## src/rtl/booth_pkg.sv

```systemverilog
// Shared definitions for the radix-2 Booth multiplier controller:
// FSM state encoding, mult_control bit positions and {Q0, Q-1} pair codes.
package booth_pkg;

    typedef enum logic [2:0] {
        IDLE   = 3'd0,
        LOAD_A = 3'd1,
        LOAD_B = 3'd2,
        ITER   = 3'd3,
        SHIFT  = 3'd4,
        DONE   = 3'd5
    } state_t;

    // mult_control = {load_A, load_B, load_add, shift_HQ_LQ_Q_1, add_sub}
    localparam int MC_LOAD_A   = 4;
    localparam int MC_LOAD_B   = 3;
    localparam int MC_LOAD_ADD = 2;
    localparam int MC_SHIFT    = 1;
    localparam int MC_ADD_SUB  = 0;

    localparam logic [1:0] NOP0 = 2'b00;
    localparam logic [1:0] ADD  = 2'b01;
    localparam logic [1:0] SUB  = 2'b10;
    localparam logic [1:0] NOP1 = 2'b11;

endpackage

```

## src/rtl/booth_ctrl.sv

```systemverilog
// Booth multiplier sequencer: loads operands, then walks N iterations,
// inserting an add/sub cycle ahead of the shift whenever {Q0, Q-1} differ.
module booth_ctrl
    import booth_pkg::*;
#(
    parameter int N = 8
) (
    input  logic       clk,
    input  logic       rst,
    input  logic       start,
    input  logic [1:0] Q_LSB,
    output logic [4:0] mult_control,
    output logic       busy,
    output logic       done
);

    localparam int             CW   = (N > 1) ? $clog2(N) : 1;
    localparam logic [CW-1:0]  LAST = CW'(N - 1);

    state_t        state, state_nxt;
    logic [CW-1:0] cnt;
    logic          last_iter;
    logic          cnt_clr;
    logic          cnt_inc;
    logic          is_op;

    assign last_iter = (cnt == LAST);
    assign is_op     = (Q_LSB == ADD) || (Q_LSB == SUB);

    always_ff @(posedge clk or negedge rst) begin
        if (!rst) state <= IDLE;
        else      state <= state_nxt;
    end

    always_comb begin
        state_nxt = state;
        unique case (state)
            IDLE:    if (start) state_nxt = LOAD_A;
            LOAD_A:  state_nxt = LOAD_B;
            LOAD_B:  state_nxt = ITER;
            ITER:    if (is_op)          state_nxt = SHIFT;
                     else if (last_iter) state_nxt = DONE;
            SHIFT:   state_nxt = last_iter ? DONE : ITER;
            DONE:    state_nxt = IDLE;
            default: state_nxt = IDLE;
        endcase
    end

    always_comb begin
        mult_control = '0;
        busy         = (state != IDLE);
        done         = (state == DONE);
        cnt_clr      = 1'b0;
        cnt_inc      = 1'b0;
        unique case (state)
            LOAD_A: mult_control[MC_LOAD_A] = 1'b1;
            LOAD_B: begin
                mult_control[MC_LOAD_B] = 1'b1;
                cnt_clr                 = 1'b1;
            end
            ITER: begin
                if (is_op) begin
                    mult_control[MC_LOAD_ADD] = 1'b1;
                    mult_control[MC_ADD_SUB]  = (Q_LSB == ADD);
                end else begin
                    mult_control[MC_SHIFT] = 1'b1;
                    cnt_inc                = 1'b1;
                end
            end
            SHIFT: begin
                mult_control[MC_SHIFT] = 1'b1;
                cnt_inc                = 1'b1;
            end
            default: ;
        endcase
    end

    // The final shift leaves the counter at N-1 rather than wrapping to 0.
    always_ff @(posedge clk or negedge rst) begin
        if (!rst)                       cnt <= '0;
        else if (cnt_clr)               cnt <= '0;
        else if (cnt_inc && !last_iter) cnt <= cnt + CW'(1);
    end

endmodule

```

## config.mk

```make
export PLATFORM = ihp-sg13g2
export DESIGN_NAME = booth_ctrl
export DESIGN_NICKNAME = d
export VERILOG_FILES = /design/src/rtl/booth_pkg.sv /design/src/rtl/booth_ctrl.sv
export SDC_FILE = /design/constraint.sdc
export NUM_CORES = 1
export LEC_CHECK = 0
export BUFFER_PORTS_ARGS = -buffer_cell sg13g2_buf_2
export CAP_MARGIN = 20
export CORE_AREA = 18 18 81 84
export CTS_CLUSTER_SIZE = 7
export DETAILED_ROUTE_END_ITERATION = 12
export DIE_AREA = 0 0 99 102
export PLACE_DENSITY_LB_ADDON = 0.15
export SLEW_MARGIN = 20
export SYNTH_ARGS = -nofsm -noshare
export SYNTH_HDL_FRONTEND = slang
export SYNTH_SLANG_ARGS = --single-unit
export TNS_END_PERCENT = 1
```

## constraint.sdc

```tcl
create_clock -name clk -period 1.85 [get_ports clk]
set_clock_uncertainty 0.1 [all_clocks]
set_input_delay 0.37 -clock clk [delete_from_list [all_inputs] [get_ports clk]]
set_output_delay 0.37 -clock clk [all_outputs]
set_load 0.01 [all_outputs]
```

==> results_dict.tcl, run 1 <==
set metrics [dict create \
    crit_required_ns 1.38 \
    fin_crit_ns 1.461 \
    syn_nets 51 \
    rr_startpoint "state[1]" \
    grt_pass1_vias 310 \
    power_density_nw_per_um2 688.5 \
    cts_sinks 6 \
    end_kind "primary output" \
    final_cell_mix "14 x buf_2, 7 x nand2_1, 6 x inv_1, 6 x dfrbpq_1, 4 x nor3_1" \
    status "completed" \
    reg2reg_depth 4 \
    syn_inst 46 \
    gp_congestion 0.4941 \
    final_hold_viol_count 0 \
    irDropWorstVdd_uv 841.9 \
    holdPathStages 2 \
    core_um2 4010 \
    rows 17 \
    first_pass_iters 3 \
    tns_ns 0 \
    leakagePower_uw 0.2025 \
    hp-start "cnt[2]" \
    via_per_inst 5.241 \
    postCtsResizedCells 0 \
    syn_area_um2 651.4 \
    cts_made_buffers 3 \
    rsz0062_at_grt "false" \
    tritoncts "done" \
    dr_total_vias 304 \
    initialDrtViolationCount 9 \
    setup.worst_path.start "Q_LSB[0]" \
    tap_cells 0 \
    cp_data_arrival_time_ns 0.99 \
    maxSlewHeadroom_pct 92.52 \
    track_usage_pct 1.982 \
    crit_path_start_kind "input port" \
    syn_to_final_growth_pct 17.27 \
    synth_cell_type_count 19 \
    dpl-instance-area_um2 736.6 \
    drv_fanout 0 \
    antenna_found_initial 0 \
    hold_path.class "register to register" \
    io_pins 12 \
    drc_errors 0 \
    syn_area_per_cell_um2 14.16 \
    diodes 0 \
    yosysSeqAreaShare_pct 45.13 \
    fin_nets 65 \
    wl_mm 1.200 \
    cts.clk_slew.worst_paths_ns 0.04 \
    clkLatencyLatePin_ns 0.14 \
    die_y_um 102 \
    synth_top_area_share_pct 45.13 \
    drive_above_1_share_pct 32.76 \
    io_buffers 11 \
    ctsHoldBuffers 0 \
    cts_max_level 1 \
    fill_cells 304 \
    cts_setup_buffers 0 \
    die_x_um 99 \
    crit_type "input port to primary output" \
    fin_ws_ns 0.3895 \
    postRouteAntennaNets 0 \
    clockBufferDepth 2 \
    grt.overflow.total 0 \
    root_buffer "buf_2" \
    grt_max_degree 8 \
    finish.instance_area_um2 763.9 \
    drv_slew 0 \
    worst_pin_slew_ns 0.1875 \
    synth.largest_area_cell "dfrbpq_1" \
    maxCapViolations 0 \
    yosysWarnings 1 \
    synth-seq-cells 6 \
    wire_per_inst_um 20.69 \
    cp_max_fo 4 \
    setup_violations 0 \
    grt_pass1_wl_mm 2.073 \
    period_share_pct 78.95 \
    dieArea_um2 10100 \
    dp_slack_ns 0.3776 \
    timing.fmax_mhz 684.7 \
    mostFrequentLayoutCell "buf_2" \
    floorplan.initialDensity_pct 16.24 \
    synth_area_leaders "dfrbpq_1 45%, nand2_1 7.8%, a221oi_1 6.7%" \
    hpwl_mm 1.040 \
]
==> metrics by stage <==
| step | cells | hold WS [ns] | util, % | power, uW |
|---|---|---|---|---|
| global placement | 55 | 0.2194 | 18.37 | 480.3 |
| CTS | 58 | 0.2192 | 19.05 | 533.9 |
| finish | 58 | 0.2188 | 19.05 | 525.9 |
| detailed placement | 55 | 0.2090 | 18.37 | 476.3 |
| floorplan | 46 | 0.1836 | - | 408.0 |
| global route | 58 | 0.2384 | 19.05 | 575.9 |
==> worst max-delay path: stages <==
cell and delay (ns):
buf_2 0.06, xnor2_1 0.16, and3_2 0.21, nor2_2 0.05
inv_2 0.05, buf_2 0.08
==> registers in the layout (all words and copies together), names as in the netlist <==
signal and flops:
cnt 3, state 3
==> synth_stat cells <==
library cell / n
nand2_1: 7
dfrbpq_1: 6
inv_1: 6
nor3_1: 4
a221oi_1: 3
nor2_1: 3
o21ai_1: 3
buf_1: 2
nand3_1: 2
a21oi_1: 1
and2_1: 1
and3_2: 1
inv_2: 1
nand2b_1: 1
nand4_1: 1
nor2_2: 1
nor2b_2: 1
nor3_2: 1
xnor2_1: 1
==> routing by layer <==
metal   routed length [um]  global-route usage (%)  up-vias  part of all wire (%)
Metal4                   0                       0        0                     0
Metal1                   -                       -      183                     -
Metal2                 839                   6.441      121                    70
Metal5                   0                       0        -                     0
Metal3                 361                   1.970        0                    30
==> cells by family (layout without fill, tap and decap cells) <==
| kind of cell | after synthesis | count (layout) | share of synthesized area, % |
|---|---|---|---|
| buffers and inverters | 9 | 21 | 8.357 |
| XOR/XNOR | 1 | 1 | 2.228 |
| AND/OR/NAND/NOR | 23 | 23 | 32.03 |
| AO/OA/AOI/OAI | 7 | 7 | 12.26 |
| flip-flops | 6 | 6 | 45.13 |
==> power by group <==
part	internal, uW	total (uW)	switching [uW]
combinational	81.6	179	97.1
sequential	248	289	41.7
clock	31.7	57.9	26.0
total	361	526	165
==> worst paths after layout <==
path                                         to  slack, ns
worst min register to register           cnt[2]       0.22
worst min-delay path                     cnt[2]       0.22
min in group asynchronous                cnt[0]       0.36
max in group asynchronous              state[2]       1.27
worst max-delay path            mult_control[1]       0.39
worst max register to register           cnt[1]       0.79
==> area by class of cell <==
type	count	area (um^2)	share of cell area [%]
Sequential cell	6	293.9	38.48
Clock buffer	3	27.22	3.563
Timing Repair Buffer	11	99.79	13.06
Inverter	7	39.92	5.226
Multi-Input combinational cell	31	303.0	39.67
(Power assumes the default switching activity.)
==> inputs of run 2 (changes only) <==
Clock period 1.85 ns to 1.5 ns, I/O delays scaled along.
==> run 2 against run 1 <==
Register-to-register slack worse by 0.38 ns; sequential power grew 24%; non-clock buffer count is 1 higher; critical path type is now register to primary output; critical endpoint unchanged.
==> results_dict.tcl, run 2 (same netlist as run 1, synthesis figures left out) <==
set metrics [dict create \
    status "completed" \
    drive_above_1_share_pct 32.20 \
    grt_pass1_vias 302 \
    io_pins 12 \
    drv_slew 0 \
    final_util_pct 19.23 \
    rows 17 \
    cp_slowest_cell "dfrbpq_1" \
    maxSlewHeadroom_pct 92.45 \
    end_kind "primary output" \
    maxCapViolations 0 \
    core_um2 4010 \
    cts_max_level 1 \
    root_buffer "buf_2" \
    ctsHoldBuffers 0 \
    wl_mm 1.282 \
    rsz0062_at_grt "false" \
    critPathTopFamily "simple AND/OR/NAND/NOR gates" \
    cts_sinks 6 \
    worst_pin_slew_ns 0.1894 \
    slowest_delay_ns 0.25 \
    hpwl_mm 1.126 \
    crit_required_ns 1.10 \
    power_density_nw_per_um2 850.6 \
    setup_violations 0 \
    clkLatencyLatePin_ns 0.14 \
    wire_per_inst_um 21.73 \
    clockBufferDepth 2 \
    initialDrtViolationCount 2 \
    dpl-instance-area_um2 743.9 \
    dr_total_vias 317 \
    syn_to_final_growth_pct 18.38 \
    io_buffers 11 \
    track_usage_pct 1.940 \
    cp_num_buf_inv 2 \
    dieArea_um2 10100 \
    irDropWorstVdd_uv 2116 \
    final_hold_viol_count 0 \
    setup.worst_path.start "state[1]" \
    final_cell_mix "14 x buf_2, 7 x nand2_1, 6 x inv_1, 6 x dfrbpq_1, 4 x nor3_1" \
    hold_path.class "register to register" \
    cp_max_fo 7 \
    tritoncts "done" \
    top_regs "cnt: 3 flops, state: 3 flops" \
    first_pass_iters 3 \
    drc_errors 0 \
    grt_max_degree 8 \
    postCtsResizedCells 0 \
    cp_data_arrival_time_ns 0.94 \
    floorplan.initialDensity_pct 16.24 \
    grt_pass1_wl_mm 2.037 \
    die_y_um 102 \
    grt.overflow.total 0 \
    antenna_found_initial 0 \
    postRouteAntennaNets 0 \
    leakagePower_uw 0.2022 \
    crit_path_start_kind "register" \
    via_per_inst 5.373 \
    timing.fmax_mhz 748.3 \
    mostFrequentLayoutCell "buf_2" \
    period_share_pct 89.09 \
    die_x_um 99 \
    fin_crit_ns 1.336 \
    fin_nets 66 \
    drv_fanout 0 \
    hp-start "cnt[2]" \
    tap_cells 0 \
    rr_startpoint "state[1]" \
    cts_made_buffers 3 \
    gp_congestion 0.4942 \
    finish.instance_area_um2 771.1 \
    crit_type "register to primary output" \
    power.total_uw 655.9 \
    path_cells "nor2b_2, and3_2, nor2_2, inv_2, buf_2" \
    tns_ns 0 \
    cts.clk_slew.worst_paths_ns 0.04 \
    cts_setup_buffers 0 \
    diodes 0 \
]
-- run 2: cell types whose count changed in the layout (fill, tap and decap cells not counted) --
cell   delta
buf_1     +1
-- run 2: worst min-delay path, delay by kind of cell, from the launching register on --
family / cells / cell delay (ns)
DFF: 1 / 0.21
AOI/OAI and AO/OA: 1 / 0.04
and+or+nand+nor: 1 / 0.05
-- run 2: routing by layer --
layer	GRT usage [%]	wire length, um	part of all wire [%]	vias to the layer above
Metal5	0	0	0	-
Metal4	0	0	0	0
Metal3	1.709	383	30	0
Metal2	6.582	899	70	133
Metal1	-	-	-	184
-- run 2: area by class of cell --
cell class                      count  area (um^2)
Clock buffer                        3        27.22
Fill cell                         303         3239
Timing Repair Buffer               12        107.1
Inverter                            7        39.92
Multi-Input combinational cell     31        303.0
Sequential cell                     6        293.9
-- run 2: final timing paths --
kind	endpoint	slack, ns	cells past startpoint
setup / recovery	mult_control[1]	0.16	5
hold / removal	cnt[2]	0.22	2
setup reg to reg	cnt[1]	0.41	4
hold reg to reg	cnt[2]	0.22	2
max in group asynchronous	cnt[2]	0.99	1
min in group asynchronous	state[0]	0.29	1
-- run 2: where the power goes --
part	switching (uW)	internal (uW)	total (uW)
registers	53.4	305	359
logic	125	101	226
clock network	31.8	39.1	71.1
total	210	446	656
-- run 2: metrics by stage --
stage / cells / hold slack, ns / setup WS, ns
floorplan: 46 / 0.1836 / 0.3369
global placement: 56 / 0.2130 / 0.2658
detailed placement: 56 / 0.2155 / 0.2689
CTS: 59 / 0.2251 / 0.1544
global route: 59 / 0.2555 / 0.09181
finish: 59 / 0.2229 / 0.1637
==> inputs of run 3 (changes only) <==
Settings changed: GPL_TIMING_DRIVEN from default to 0, SKIP_LAST_GASP from default to 1.
==> run 3 against run 2 <==
Cell area is 0.94% higher; count of clock-buffer cells in the layout stayed put; highest routed layer unchanged; first-iteration DRC count grew to 12 times the previous value; sequential cell count stayed put; sequential share of layout area is 0.36 points lower; routed wire length is 2.9% lower; sequential power hardly changed; global-route usage hardly changed; hold slack worse by 0.00090 ns.
==> results_dict.tcl, run 3 (same netlist as run 1, synthesis figures left out) <==
set metrics [dict create \
    status "completed" \
    antenna_found_initial 0 \
    clockBufferDepth 2 \
    drv_fanout 0 \
    track_usage_pct 1.982 \
    path_cells "nor2b_2, and3_2, nor2_2, inv_2, buf_1, buf_2" \
    die_y_um 102 \
    end_kind "primary output" \
    cp_num_buf_inv 3 \
    rr_startpoint "state[1]" \
    setup.worst_path.start "state[1]" \
    rows 17 \
    grt.overflow.total 0 \
    hold_path.class "register to register" \
    stdcell_count 60 \
    crit_type "register to primary output" \
    final_hold_viol_count 0 \
    core_um2 4010 \
    cts_sinks 6 \
    ctsHoldBuffers 0 \
    die_x_um 99 \
    top_regs "cnt: 3 flops, state: 3 flops" \
    cp_max_fo 7 \
    cts.clk_slew.worst_paths_ns 0.04 \
    power_density_nw_per_um2 849.7 \
    crit_path_start_kind "register" \
    dieArea_um2 10100 \
    rrSetupSlack_ns 0.42 \
    timing.fmax_mhz 718.4 \
    crit_path_end "mult_control[1]" \
    root_buffer "buf_2" \
    whs_ns 0.2220 \
    tritoncts "done" \
    rsz0062_at_grt "false" \
    cp_slowest_cell "dfrbpq_1" \
    via_per_inst 5.517 \
    final_cell_mix "14 x buf_2, 7 x nand2_1, 6 x inv_1, 6 x dfrbpq_1, 4 x nor3_1" \
    reg2reg_depth 4 \
    seqCellArea_um2 293.9 \
    drive_above_1_share_pct 31.67 \
    cp_data_arrival_time_ns 0.99 \
    cts_max_level 1 \
    tap_cells 0 \
    place_inst 57 \
    diodes 0 \
    critPathTopFamily "simple AND/OR/NAND/NOR gates" \
    floorplan.initialDensity_pct 16.24 \
    postCtsResizedCells 0 \
    io_buffers 11 \
    grt_pass1_vias 327 \
    power.total_uw 661.4 \
    gp_congestion 0.4787 \
    mostFrequentLayoutCell "buf_2" \
    syn_to_final_growth_pct 19.50 \
    fill_cells 304 \
    first_pass_iters 3 \
    worst_pin_slew_ns 0.1944 \
    period_share_pct 92.80 \
    cts_made_buffers 3 \
    cts_setup_buffers 0 \
    hpwl_mm 1.047 \
    leakagePower_uw 0.2011 \
    maxCapViolations 0 \
    wl_mm 1.245 \
    grt_pass1_wl_mm 2.116 \
    fin_crit_ns 1.392 \
    multiInputGateArea_um2 303.0 \
    postRouteAntennaNets 0 \
    initialDrtViolationCount 24 \
    slowest_delay_ns 0.26 \
    worstSetupPathDepth 6 \
    grt_max_degree 8 \
    tns_ns 0 \
    final_util_pct 19.41 \
    setup_violations 0 \
    rr_endpoint "cnt[1]" \
    dr_total_vias 331 \
    drv_slew 0 \
    maxSlewHeadroom_pct 92.25 \
    clkLatencyLatePin_ns 0.14 \
    crit_required_ns 1.10 \
    fin_nets 67 \
    io_pins 12 \
    irDropWorstVdd_uv 2200 \
    wire_per_inst_um 20.75 \
    drc_errors 0 \
]
==> run 3: worst register-to-register path, stage by stage (launching register included) <==
cell and delay, ns:
dfrbpq_1 0.26, nor2b_2 0.17, and3_2 0.19, o21ai_1 0.07
a221oi_1 0.15
==> run 3: how the worst min path moves through the flow <==
stage / start / endpoint / slack, ns / cells past startpoint
2_1_floorplan: cnt[2] / cnt[2] / 0.18 / 2
3_3_place_gp: cnt[2] / cnt[2] / 0.22 / 2
3_5_place_dp: cnt[2] / cnt[2] / 0.21 / 2
4_1_cts: cnt[2] / cnt[2] / 0.23 / 2
5_1_grt: cnt[2] / cnt[2] / 0.25 / 2
6_report: cnt[2] / cnt[2] / 0.22 / 2
==> run 3: metrics by stage <==
stage,instance area [um^2],setup WS [ns]
floorplan,651.4,0.3369
global placement,751.2,0.09583
detailed placement,751.2,0.09699
CTS,778.4,0.09601
global route,778.4,0.008054
finish,778.4,0.1080
==> run 3: final cells by class <==
cell class | instances | area share, %
Multi-Input combinational cell | 31 | 38.93
Sequential cell | 6 | 37.76
Timing Repair Buffer | 11 | 12.82
Inverter | 7 | 5.128
Clock buffer | 3 | 3.497
Buffer | 2 | 1.865
==> run 3: layer usage <==
| metal | global-route usage, % | vias up | routed length (um) |
|---|---|---|---|
| Metal5 | 0 | - | 0 |
| Metal4 | 0 | 0 | 0 |
| Metal3 | 2.267 | 0 | 420 |
| Metal2 | 6.065 | 142 | 825 |
| Metal1 | - | 189 | - |
==> run 3: power by group <==
| group | internal [uW] | switching [uW] |
|---|---|---|
| combinational | 107 | 122 |
| sequential | 305 | 55.7 |
| clock | 39.1 | 32.0 |
| total | 452 | 209 |
